<file path="src/rtl/mem_arbiter_pkg.sv">
`default_nettype none
// ============================================================================
// Module      : mem_arbiter_pkg
// Description : Shared types and constants for the unified-memory arbiter:
//               FSM state encodings, owner IDs and the grant-priority helper.
// Revision    : 1.0 - initial release
// ============================================================================
package mem_arbiter_pkg;

   // Arbiter sequencer states
   typedef enum logic [1:0] {
      MA_IDLE   = 2'd0,
      MA_BUSY_I = 2'd1,
      MA_BUSY_D = 2'd2,
      MA_RESP   = 2'd3
   } ma_state_e;

   // Owner IDs of the transaction currently on the memory side
   localparam logic MA_OWNER_IF = 1'b0;
   localparam logic MA_OWNER_D  = 1'b1;

   // Data wins a simultaneous request unless it has used up its burst allowance
   function automatic logic ma_pick_data(input logic d_req,
                                         input logic if_req,
                                         input logic burst_at_max);
      return d_req & (~if_req | ~burst_at_max);
   endfunction

endpackage
`default_nettype wire

</file>
<file path="src/rtl/ma_watchdog.sv">
`default_nettype none
// ============================================================================
// Module      : ma_watchdog
// Description : Loadable cycle counter with clear and enable. expire_o is
//               high while enabled in the cycle the count reaches LIMIT-1,
//               i.e. on the LIMIT-th enabled edge after a clear.
// Revision    : 1.0 - initial release
// ============================================================================
module ma_watchdog #(
   parameter int unsigned LIMIT = 16
) (
   input  logic                         clk_i,
   input  logic                         rst_ni,
   input  logic                         clr_i,
   input  logic                         en_i,
   input  logic                         load_i,
   input  logic [$clog2(LIMIT+1)-1:0]   load_val_i,
   output logic                         expire_o
);

   localparam int unsigned CW = $clog2(LIMIT + 1);
   localparam logic [CW-1:0] c_last = CW'(LIMIT - 1);

   logic [CW-1:0] cnt_q;
   logic [CW-1:0] cnt_d;

   // Next count: clear wins over load, load over count; holds at the last value
   always_comb begin
      cnt_d = cnt_q;
      if (clr_i) begin
         cnt_d = '0;
      end else if (load_i) begin
         cnt_d = load_val_i;
      end else if (en_i && (cnt_q != c_last)) begin
         cnt_d = cnt_q + 1'b1;
      end
   end

   // Count register
   always_ff @(posedge clk_i or negedge rst_ni) begin
      if (!rst_ni) begin
         cnt_q <= '0;
      end else begin
         cnt_q <= cnt_d;
      end
   end

   assign expire_o = en_i & (cnt_q == c_last);

endmodule
`default_nettype wire

</file>
<file path="src/rtl/mem_arbiter.sv">
`default_nettype none
// ============================================================================
// Module      : mem_arbiter
// Description : Shares one single-port memory between instruction fetch and
//               data access. One transaction at a time, variable-latency ack,
//               abort on timeout, data priority bounded by a burst allowance.
// Revision    : 1.0 - initial release
// ============================================================================
module mem_arbiter
   import mem_arbiter_pkg::*;
#(
   parameter int unsigned DWIDTH         = 32,
   parameter int unsigned AWIDTH_MEM     = 32,
   parameter int unsigned TIMEOUT        = 16,
   parameter int unsigned DATA_BURST_MAX = 4
) (
   input  logic                  ma_clk,
   input  logic                  ma_rst,
   input  logic                  ma_i_if_req,
   input  logic [AWIDTH_MEM-1:0] ma_i_if_addr,
   output logic                  ma_o_if_ack,
   output logic [DWIDTH-1:0]     ma_o_if_rdata,
   output logic                  ma_o_if_err,
   output logic                  ma_o_if_stall,
   input  logic                  ma_i_d_req,
   input  logic                  ma_i_d_we,
   input  logic [AWIDTH_MEM-1:0] ma_i_d_addr,
   input  logic [DWIDTH-1:0]     ma_i_d_wdata,
   output logic                  ma_o_d_ack,
   output logic [DWIDTH-1:0]     ma_o_d_rdata,
   output logic                  ma_o_d_err,
   output logic                  ma_o_d_stall,
   output logic                  ma_o_m_req,
   output logic                  ma_o_m_we,
   output logic [AWIDTH_MEM-1:0] ma_o_m_addr,
   output logic [DWIDTH-1:0]     ma_o_m_wdata,
   input  logic [DWIDTH-1:0]     ma_i_m_rdata,
   input  logic                  ma_i_m_ack
);

   localparam int unsigned BW = $clog2(DATA_BURST_MAX + 1);
   localparam int unsigned WW = $clog2(TIMEOUT + 1);
   localparam logic [BW-1:0] c_burst_max = BW'(DATA_BURST_MAX);

   ma_state_e             state_q;
   logic [BW-1:0]         burst_cnt_q;
   logic [BW-1:0]         burst_cnt_d;
   logic                  m_req_q;
   logic                  m_we_q;
   logic [AWIDTH_MEM-1:0] m_addr_q;
   logic [DWIDTH-1:0]     m_wdata_q;
   logic                  if_ack_q;
   logic                  if_err_q;
   logic [DWIDTH-1:0]     if_rdata_q;
   logic                  d_ack_q;
   logic                  d_err_q;
   logic [DWIDTH-1:0]     d_rdata_q;

   logic                  w_grant_d;
   logic                  w_grant_i;
   logic                  w_busy;
   logic                  w_expire;
   logic                  w_done;
   logic                  w_owner;
   logic [DWIDTH-1:0]     w_resp_rdata;

   // Arbitration decision, only meaningful in IDLE
   always_comb begin
      w_grant_d = 1'b0;
      w_grant_i = 1'b0;
      if (state_q == MA_IDLE) begin
         if (ma_pick_data(ma_i_d_req, ma_i_if_req, burst_cnt_q == c_burst_max)) begin
            w_grant_d = 1'b1;
         end else if (ma_i_if_req) begin
            w_grant_i = 1'b1;
         end
      end
   end

   assign w_busy       = (state_q == MA_BUSY_I) || (state_q == MA_BUSY_D);
   assign w_done       = w_busy && (ma_i_m_ack || w_expire);
   assign w_owner      = (state_q == MA_BUSY_D) ? MA_OWNER_D : MA_OWNER_IF;
   // Writes and aborted accesses return zero
   assign w_resp_rdata = (ma_i_m_ack && !m_we_q) ? ma_i_m_rdata : '0;

   // Fairness counter: data grants that overtook a waiting fetch
   always_comb begin
      burst_cnt_d = burst_cnt_q;
      if (w_grant_i) begin
         burst_cnt_d = '0;
      end else if ((state_q == MA_IDLE) && !ma_i_if_req) begin
         burst_cnt_d = '0;
      end else if (w_grant_d && ma_i_if_req && (burst_cnt_q != c_burst_max)) begin
         burst_cnt_d = burst_cnt_q + 1'b1;
      end
   end

   // Fairness counter register
   always_ff @(posedge ma_clk or negedge ma_rst) begin
      if (!ma_rst) begin
         burst_cnt_q <= '0;
      end else begin
         burst_cnt_q <= burst_cnt_d;
      end
   end

   // Wait counter: cleared on grant, counts BUSY edges without ack
   ma_watchdog #(
      .LIMIT (TIMEOUT)
   ) u_watchdog (
      .clk_i      (ma_clk),
      .rst_ni     (ma_rst),
      .clr_i      (w_grant_d | w_grant_i),
      .en_i       (w_busy & ~ma_i_m_ack),
      .load_i     (1'b0),
      .load_val_i ({WW{1'b0}}),
      .expire_o   (w_expire)
   );

   // Sequencer FSM with registered memory-side and response outputs
   always_ff @(posedge ma_clk or negedge ma_rst) begin
      if (!ma_rst) begin
         state_q    <= MA_IDLE;
         m_req_q    <= 1'b0;
         m_we_q     <= 1'b0;
         m_addr_q   <= '0;
         m_wdata_q  <= '0;
         if_ack_q   <= 1'b0;
         if_err_q   <= 1'b0;
         if_rdata_q <= '0;
         d_ack_q    <= 1'b0;
         d_err_q    <= 1'b0;
         d_rdata_q  <= '0;
      end else begin
         if_ack_q <= 1'b0;
         if_err_q <= 1'b0;
         d_ack_q  <= 1'b0;
         d_err_q  <= 1'b0;
         case (state_q)
            MA_IDLE: begin
               if (w_grant_d) begin
                  state_q   <= MA_BUSY_D;
                  m_req_q   <= 1'b1;
                  m_we_q    <= ma_i_d_we;
                  m_addr_q  <= ma_i_d_addr;
                  m_wdata_q <= ma_i_d_wdata;
               end else if (w_grant_i) begin
                  state_q   <= MA_BUSY_I;
                  m_req_q   <= 1'b1;
                  m_we_q    <= 1'b0;
                  m_addr_q  <= ma_i_if_addr;
                  m_wdata_q <= '0;
               end
            end
            MA_BUSY_I, MA_BUSY_D: begin
               if (w_done) begin
                  state_q <= MA_RESP;
                  m_req_q <= 1'b0;
                  if (w_owner == MA_OWNER_D) begin
                     d_ack_q   <= 1'b1;
                     d_err_q   <= ~ma_i_m_ack;
                     d_rdata_q <= w_resp_rdata;
                  end else begin
                     if_ack_q   <= 1'b1;
                     if_err_q   <= ~ma_i_m_ack;
                     if_rdata_q <= w_resp_rdata;
                  end
               end
            end
            MA_RESP: begin
               state_q <= MA_IDLE;
            end
            default: begin
               state_q <= MA_IDLE;
            end
         endcase
      end
   end

   assign ma_o_m_req    = m_req_q;
   assign ma_o_m_we     = m_we_q;
   assign ma_o_m_addr   = m_addr_q;
   assign ma_o_m_wdata  = m_wdata_q;
   assign ma_o_if_ack   = if_ack_q;
   assign ma_o_if_err   = if_err_q;
   assign ma_o_if_rdata = if_rdata_q;
   assign ma_o_d_ack    = d_ack_q;
   assign ma_o_d_err    = d_err_q;
   assign ma_o_d_rdata  = d_rdata_q;
   assign ma_o_if_stall = ma_i_if_req & ~if_ack_q;
   assign ma_o_d_stall  = ma_i_d_req & ~d_ack_q;

endmodule
`default_nettype wire

</file>
<file path="config.mk">
export PLATFORM = asap7
export DESIGN_NAME = mem_arbiter
export DESIGN_NICKNAME = d
export VERILOG_FILES = /design/src/rtl/mem_arbiter_pkg.sv /design/src/rtl/ma_watchdog.sv /design/src/rtl/mem_arbiter.sv
export SDC_FILE = /design/constraint.sdc
export NUM_CORES = 1
export LEC_CHECK = 0
export BUFFER_PORTS_ARGS = -buffer_cell BUFx2_ASAP7_75t_R
export CORE_MARGIN = 1
export CORE_UTILIZATION = 44
export CORNER = BC
export CTS_CLUSTER_SIZE = 25
export DETAILED_ROUTE_END_ITERATION = 8
export PLACE_DENSITY = 0.79
export SETUP_SLACK_MARGIN = 2.0
export SLEW_MARGIN = 5
export SYNTH_ARGS = -nofsm -noshare
export SYNTH_HDL_FRONTEND = slang
export SYNTH_SLANG_ARGS = --single-unit
</file>
<file path="constraint.sdc">
# times in ps, capacitances in fF
create_clock -name ma_clk -period 215 [get_ports ma_clk]
set_input_delay 64.5 -clock ma_clk [delete_from_list [all_inputs] [get_ports ma_clk]]
set_output_delay 64.5 -clock ma_clk [all_outputs]
set_load 2 [all_outputs]
</file>
==> results of run 1 <==
flip-flops by register name, summed over array words and instances (netlist names):
name              cells
burst_cnt_q           3
ma_o_m_wdata         32
ma_o_d_rdata         32
ma_o_m_addr          32
ma_o_if_err           1
ma_o_d_ack            1
ma_o_d_err            1
ma_o_if_rdata        32
ma_o_m_req            1
state_q               2
ma_o_if_ack           1
ma_o_m_we             1
u_watchdog.cnt_q      5
path summary, 6_finish.rpt:
check	startpoint	endpoint	slack, ps
max in group asynchronous	ma_rst	u_watchdog.cnt_q[0]	141
worst min register to register	u_watchdog.cnt_q[4]	u_watchdog.cnt_q[4]	43
min in group ma_clk	ma_i_d_wdata[29]	ma_o_m_wdata[29]	14
worst max register to register	state_q[0]	ma_o_m_addr[30]	14
worst max-delay path	state_q[0]	ma_o_m_addr[30]	14
worst min-delay path	ma_rst	ma_o_m_addr[13]	7
cell families (layout without fill, tap and decap cells):
group	after synthesis	count (layout)
other	1	144
DFF	144	144
and+or+nand+nor	98	98
buffers and inverters	191	473
xor gates and xnor gates	2	2
AOI/OAI and AO/OA	149	149
power by group through the flow:
stage / combinational [mW] / sequential, mW / clock [mW]
2_1_floorplan: 1.64 / 1.82 / 0
3_3_place_gp: 2.28 / 1.84 / 0
3_5_place_dp: 2.30 / 1.85 / 0
4_1_cts: 2.31 / 1.83 / 1.01
5_1_grt: 2.41 / 1.85 / 1.04
6_report: 2.31 / 1.83 / 0.997
layout by cell type (no fill, tap or decap), types with 2 or more instances in the layout:
master	instances
OA31x2	2
BUFx6f	15
AO21x1	3
OR3x1	66
CKINVDCx5p33	2
DFFASRHQNx1	144
BUFx2	268
OR4x1	4
INVx3	3
XNOR2x2	2
OA211x2	33
AND2x2	6
BUFx10	16
OAI21x1	7
NAND3x1	2
OA21x2	2
NOR2x1	6
AO32x1	65
BUFx3	15
INVx5	6
INVx1	143
TIEHIx1	144
AO22x1	33
BUFx8	2
AND3x1	9
stage by stage:
stage / setup TNS [ps] / hold WS, ps / std cells / setup WS [ps] / utilization (%)
finish: 0 / 6.979 / 1116 / 14.36 / 60.74
global route: 0 / 4.895 / 1116 / 7.842 / 60.74
CTS: 0 / 9.094 / 1116 / 12.49 / 60.74
detailed placement: -0.1449 / 42.27 / 1084 / -0.1363 / 58.08
global placement: 0 / 41.16 / 1084 / 1.471 / 58.08
floorplan: 0 / 39.44 / 728 / 17.72 / -
metal layers:
layer,wire (um),up-vias,track usage [%]
M1,-,2693,-
M7,0,-,0
M4,429,126,6.134
M3,1040,740,17.99
M6,0,0,0
M5,118,0,3.947
M2,807,4076,23.90
worst register-to-register path, delay by kind of cell, from the launching register on:
kind	cells	stage delay, ps
simple gates	3	79
flops	1	61
buf+inv	1	28
compound gates	1	27
layout make-up:
class | count | share of cell area [%]
sequential | 144 | 43.24
multi-input combinational | 249 | 21.76
timing repair buffer | 298 | 18.25
tie | 144 | 4.989
inverter | 143 | 4.954
clock buffer | 20 | 3.130
tap | 106 | 2.448
clock inverter | 12 | 1.236
==> results.cfg, run 1 <==
[cts]
cts_max_level = 4
cts_hold_buf = 0
cts_tree = done
cts_buffers = 17
cts_resized = 0
cts.path.max_buffers = 2
clock-sinks = 144
post-cts-setup-buffer-count = 0
clk_latency_ps = 61
cts_root_buf = BUFx4
clk_transition_reported_paths_ps = 13

[timing]
maxSlewHeadroom_pct = 66.37
finClkSkew_ps = 3.966
slew_violations = 0
rsz0062_at_grt = no
worst_pin_slew_ps = 107.6
period_share_pct = 93.32
finalSetupViolCount = 0
final_hold_viol_count = 0
fmax_mhz = 4984
fin_crit_ps = 200.6

[worst_setup_path]
critPathLaunchType = flop
arrival_ps = 256
crit_family = simple AND/OR/NAND/NOR gates
cp_max_fo = 28
cp_num_cells = 5
critical_path_class = reg2reg
end_kind = flop
ff2ff_path_depth = 5
critical_path.max_stage_delay_ps = 61
cp.buffers_inverters = 1
required_ps = 270
path_cells = NAND2x2 -> OR2x2 -> BUFx3 -> OR3x1 -> OA211x2
cp_slowest_cell = DFFASRHQNx1

[placed_design]
gp_congestion = 0.5738
numPortBuffers = 269
hpwl_um = 1770
placed_cell_area_um2 = 120.7

[finish]
drive_gt1_share_pct = 37.62
antennaDiodeCount = 0
multiInputGateArea_um2 = 27.47
area_growth_pct = 35.30
final_area_um2 = 126.2
nets = 1131
seqCellArea_um2 = 54.59
fillerInstances = 1038

[power]
p_clk_share_pct = 19.4
power.switching_mw = 1.852
p_seq_share_pct = 35.6
p_leak_nw = 54.27
power.density_nw_per_um2 = 40620
p_comb_share_pct = 45.0
peakVddDrop_uv = 10720
intPower_mw = 3.276
power.total_mw = 5.128
sw_frac_of_total_pct = 36.12

[floorplan]
ios = 270
chipWidth_um = 16.56
num_rows = 53
die_area_um2 = 274.3
core_um2 = 207.9
die_h_um = 16.56
initial_core_util_pct = 44.89

[route]
num_vias = 7635
drt_iter0_drc = 231
first_pass_iters = 4
drc = 0
wire_per_inst_um = 2.147
drt-total-wl_um = 2396
viasPerCell = 6.841
antenna_left = 0

[logic_synthesis]
postSynthCellCount = 585
synthAdderAreaFrac_pct = 0
synth_ff_type = DFFASRHQNx1
synth_xor_area_share_pct = 0.3438
yosys-top-cells-area = DFFASRHQNx1, AO32x1, INVx1, OR3x1, AO22x1
avgSynthCellArea_um2 = 0.1595
yosysTopAreaCellShare_pct = 58.50
yosysMostFrequentCell = DFFASRHQNx1
synth_compound_area_share_pct = 19.55
synth_comb_area_leader = compound AO/OA/AOI/OAI gates
yosys-top-cells-count = DFFASRHQNx1, INVx1, OR3x1, AO32x1
yosys.cell_types.count = 31
yosys_warnings = 1
synth-seq-cells = 144
synth_async_sr_flop_share_pct = 100.0
synth_area_leader_cell = DFFASRHQNx1
ys_seq_area_share_pct = 58.50
synth-simple-area-share_pct = 9.547
netlist_area_um2 = 93.31

[flow_run]
max-cap-violations = 0

[grt]
grt_max_degree = 65
grt_pass1_vias = 6942
grt_use_total_pct = 10.39
grt_pass1_wl_um = 3695
grt_overflow_total = 0

[hold_path]
hp-class = in2async

[status]
status = complete, no violations
Note: power is estimated with default switching activity, not from simulation.
==> inputs of run 2 (changes only) <==
Settings changed: CORE_UTILIZATION 44 to 35, PLACE_DENSITY 0.79 to 0.67.
Clock period 215 ps to 220 ps, I/O delays scaled along.
==> results.cfg, run 2 (same netlist as run 1, synthesis figures left out) <==
[cts]
cts_buffers = 17
cts_resized = 0
cts_hold_buf = 0
clk_transition_reported_paths_ps = 14
cts_root_buf = BUFx4
cts_max_level = 4
cts_tree = done
clk_latency_ps = 61
post-cts-setup-buffer-count = 0
cts.path.max_buffers = 2
clock-sinks = 144

[grt]
grt_max_degree = 65
grt_overflow_total = 0
grt_use_total_pct = 8.403
grt_pass1_wl_um = 3658
grt_pass1_vias = 6910

[finish]
nets = 1132
layout_commonest_cell = BUFx2
fillerInstances = 1354
final_area_um2 = 126.6
antennaDiodeCount = 0
layout_common_cells = BUFx2, DFFASRHQNx1, TIEHIx1
drive_gt1_share_pct = 37.69
area_growth_pct = 35.70

[floorplan]
die_area_um2 = 335.9
core_um2 = 263.3
ios = 270
die_h_um = 18.33
chipWidth_um = 18.33
initial_core_util_pct = 35.44
num_rows = 60

[route]
drc = 0
num_vias = 7537
wl_m3_um = 1025
top_layer_used = M5
wire_per_inst_um = 2.096
dr_wl_m4_um = 362
antenna_left = 0
viasPerCell = 6.664
wl_m2_um = 870
first_pass_iters = 4
drt-total-wl_um = 2371
drt_iter0_drc = 198

[power]
p_seq_share_pct = 35.4
p_comb_share_pct = 44.7
power.switching_mw = 1.773
p_clk_share_pct = 19.9
intPower_mw = 3.254
sw_frac_of_total_pct = 35.27
p_leak_nw = 54.55
power.density_nw_per_um2 = 39700
peakVddDrop_uv = 11700

[worst_setup_path]
required_ps = 154
crit_family = flip-flops
timing.rr.start = state_q[1]
critPathLaunchType = flop
path_cells = AND2x2 -> BUFx2
cp_slowest_cell = DFFASRHQNx1
cp_max_fo = 2
critical_path_class = reg2out
end_kind = output port
r2r_slack_ps = 23
r2r_end = ma_o_m_addr[29]
arrival_ps = 138
cp.buffers_inverters = 1
critical_path.max_stage_delay_ps = 44
ff2ff_path_depth = 5

[placed_design]
numPortBuffers = 269
place_worst_setup_slack_ps = 12.05
hpwl_um = 1718
gp_congestion = 0.5540
placed_cell_area_um2 = 121.3

[timing]
fmax_mhz = 4903
period_share_pct = 92.70
finalSetupViolCount = 0
maxSlewHeadroom_pct = 65.64
slew_violations = 0
fin_crit_ps = 203.9
tns_ps = 0
final_hold_viol_count = 0
rsz0062_at_grt = no
finClkSkew_ps = 3.762
setup_ws_ps = 16.06
worst_pin_slew_ps = 109.9

[status]
status = complete, no violations

[flow_run]
max-cap-violations = 0

[hold_path]
hp-class = in2async
==> run 2: changes by cell type in the layout (fill, tap and decap cells not counted), sizes merged <==
| cell | change |
|---|---|
| BUF | +4 |
| CKINVDC | -2 |
| INV | -1 |
==> run 2: worst reg2reg max path, delay by kind of cell (launching register included) <==
| kind | cells | stage delay (ps) |
|---|---|---|
| compound gates | 1 | 19 |
| buf+inv | 1 | 19 |
| flops | 1 | 59 |
| simple gates | 3 | 86 |
==> run 2: power by group through the flow <==
stage / registers (mW) / logic (mW) / clock network, mW
3_3_place_gp: 1.80 / 2.25 / 0
6_report: 1.78 / 2.25 / 1.00
2_1_floorplan: 1.78 / 1.61 / 0
4_1_cts: 1.78 / 2.27 / 1.02
5_1_grt: 1.80 / 2.36 / 1.05
3_5_place_dp: 1.80 / 2.26 / 0
==> run 2: per-stage QoR <==
| stage | util, % | std cells | power (mW) | hold WS [ps] |
|---|---|---|---|---|
| CTS | 48.09 | 1131 | 5.067 | 13.33 |
| global route | 48.09 | 1131 | 5.211 | 11.31 |
| finish | 48.09 | 1131 | 5.028 | 11.91 |
| global placement | 46.09 | 1099 | 4.048 | 41.31 |
| floorplan | - | 728 | 3.382 | 39.44 |
| detailed placement | 46.09 | 1099 | 4.059 | 41.21 |
==> run 2: layout make-up <==
type	count	area [um2]	area share [%]
Sequential cell	144	54.59	43.11
Clock buffer	23	4.432	3.500
Clock inverter	9	0.8456	0.6678
Tie cell	144	6.299	4.974
Multi-Input combinational cell	249	27.47	21.69
Inverter	143	6.255	4.940
Timing Repair Buffer	299	23.24	18.35
Tap cell	120	3.499	2.763
==> run 2: worst max path at each step <==
stage	start	end	slack, ps	cells after the start
CTS	ma_o_d_ack	ma_o_d_stall	13	2
finish	ma_o_d_ack	ma_o_d_stall	16	2
global route	ma_o_m_we	ma_o_m_we	9	2
global placement	ma_i_d_req	ma_o_m_addr[24]	14	6
floorplan	ma_i_d_req	ma_o_m_we	21	7
detailed placement	ma_i_d_req	ma_o_m_wdata[0]	12	6
==> run 2: metal layers <==
layer / vias up / global-route usage, %
M4: 137 / 4.595
M3: 616 / 14.52
M2: 4089 / 20.03
M1: 2695 / -
M6: 0 / 0
M5: 0 / 2.836
M7: - / 0
==> inputs of run 3 (changes only) <==
Settings changed: CTS_BUF_LIST set to BUFx8_ASAP7_75t_R.
==> results.cfg, run 3 (same netlist as run 1, synthesis figures left out) <==
[cts]
clock-sinks = 144
post-cts-setup-buffer-count = 0
cts.path.max_buffers = 2
clk_transition_reported_paths_ps = 14
cts_max_level = 4
cts_buffers = 17
clk_latency_ps = 49
cts_resized = 0
cts_hold_buf = 0
cts_tree = done
cts_root_buf = BUFx8

[power]
p_leak_nw = 53.51
power.total_mw = 4.864
peakVddDrop_uv = 11400
power.density_nw_per_um2 = 38650

[floorplan]
core_um2 = 263.3
initial_core_util_pct = 35.44
num_rows = 60
chipWidth_um = 18.33
die_h_um = 18.33
ios = 270
die_area_um2 = 335.9

[finish]
drive_gt1_share_pct = 37.59
final_util_pct = 47.80
fin_cells = 1131
area_growth_pct = 34.88
layout_common_cells = BUFx2, INVx1, DFFASRHQNx1, TIEHIx1, OR3x1
nets = 1132
layout_commonest_cell = BUFx2
final_area_um2 = 125.9
antennaDiodeCount = 0

[hold_path]
hp-class = in2async

[grt]
grt_overflow_total = 0
grt_pass1_vias = 6915
grt_use_total_pct = 8.370
grt_pass1_wl_um = 3653
grt_max_degree = 65

[worst_setup_path]
end_kind = flop
critical_path_class = reg2reg
r2r_slack_ps = 22
crit_end = ma_o_d_rdata[28]
cp-startpoint = state_q[1]
cp_slowest_cell = DFFASRHQNx1
path_cells = BUFx3 -> INVx1 -> AND2x2 -> OAI21x1 -> BUFx6f -> AO32x1
r2r_end = ma_o_d_rdata[28]
cp_max_fo = 28
timing.rr.start = state_q[1]
ff2ff_path_depth = 6
critical_path.max_stage_delay_ps = 59
critPathLaunchType = flop
required_ps = 262
arrival_ps = 239

[route]
drt_iter0_drc = 171
drc = 0
antenna_left = 0
num_vias = 7564
drt-total-wl_um = 2364
wl_m3_um = 1021
viasPerCell = 6.688
wire_per_inst_um = 2.090
dr_wl_m4_um = 361
first_pass_iters = 4
wl_m2_um = 871

[timing]
worst_pin_slew_ps = 110.4
fmax_mhz = 5057
tns_ps = 0
finClkSkew_ps = 4.360
fin_crit_ps = 197.8
finalSetupViolCount = 0
rsz0062_at_grt = no
final_hold_viol_count = 0
maxSlewHeadroom_pct = 65.51
period_share_pct = 89.89
slew_violations = 0

[status]
status = complete, no violations

[placed_design]
gp_congestion = 0.5540
numPortBuffers = 269
dp.cells = 1099
placed_cell_area_um2 = 121.3
hpwl_um = 1718

[flow_run]
max-cap-violations = 0
-- run 3: area by class of cell --
cell class,instances,area (um2)
clock inverter,12,1.006
tie,144,6.299
timing repair buffer,299,23.24
sequential,144,54.59
inverter,143,6.255
multi-input combinational,249,27.47
tap,120,3.499
fill,1360,137.5
clock buffer,20,3.499
-- run 3: routing by layer --
metal / vias up / part of all wire [%] / GRT usage, %
M5: 2 / 4.7 / 2.729
M6: 0 / 0 / 0
M7: - / 0 / 0
M3: 647 / 43 / 14.45
M4: 135 / 15 / 4.630
M2: 4085 / 37 / 20.01
M1: 2695 / - / -
-- run 3: per-stage QoR --
stage | hold WS, ps | worst slack (ps)
after floorplan | 39.44 | 21.22
after global placement | 41.31 | 13.79
after detailed placement | 41.21 | 12.05
after CTS | 27.75 | 26.30
after global routing | 24.67 | 15.84
final | 25.50 | 22.24
-- run 3: worst max-delay path: cells and delay by family, from the launching register on --
kind | cells | cell delay [ps]
DFF | 1 | 59
buffers and inverters | 3 | 58
AOI/OAI and AO/OA | 2 | 47
and+or+nand+nor | 1 | 17
-- run 3: power breakdown --
group          internal (mW)  switching (mW)  leakage [nW]
combinational           1.06            1.19          33.4
sequential              1.61           0.162          16.3
clock                  0.440           0.401          3.78
total                   3.11            1.75          53.5
-- run 3: how the worst min path moves through the flow --
stage | to | depth (start not counted) | slack, ps | startpoint
2_1_floorplan | u_watchdog.cnt_q[4] | 1 | 39 | u_watchdog.cnt_q[4]
3_3_place_gp | u_watchdog.cnt_q[4] | 1 | 41 | u_watchdog.cnt_q[4]
3_5_place_dp | u_watchdog.cnt_q[4] | 1 | 41 | u_watchdog.cnt_q[4]
4_1_cts | ma_o_m_wdata[31] | 2 | 28 | ma_i_d_wdata[31]
5_1_grt | ma_o_d_rdata[23] | 1 | 25 | ma_rst
6_report | ma_o_if_rdata[25] | 1 | 26 | ma_rst
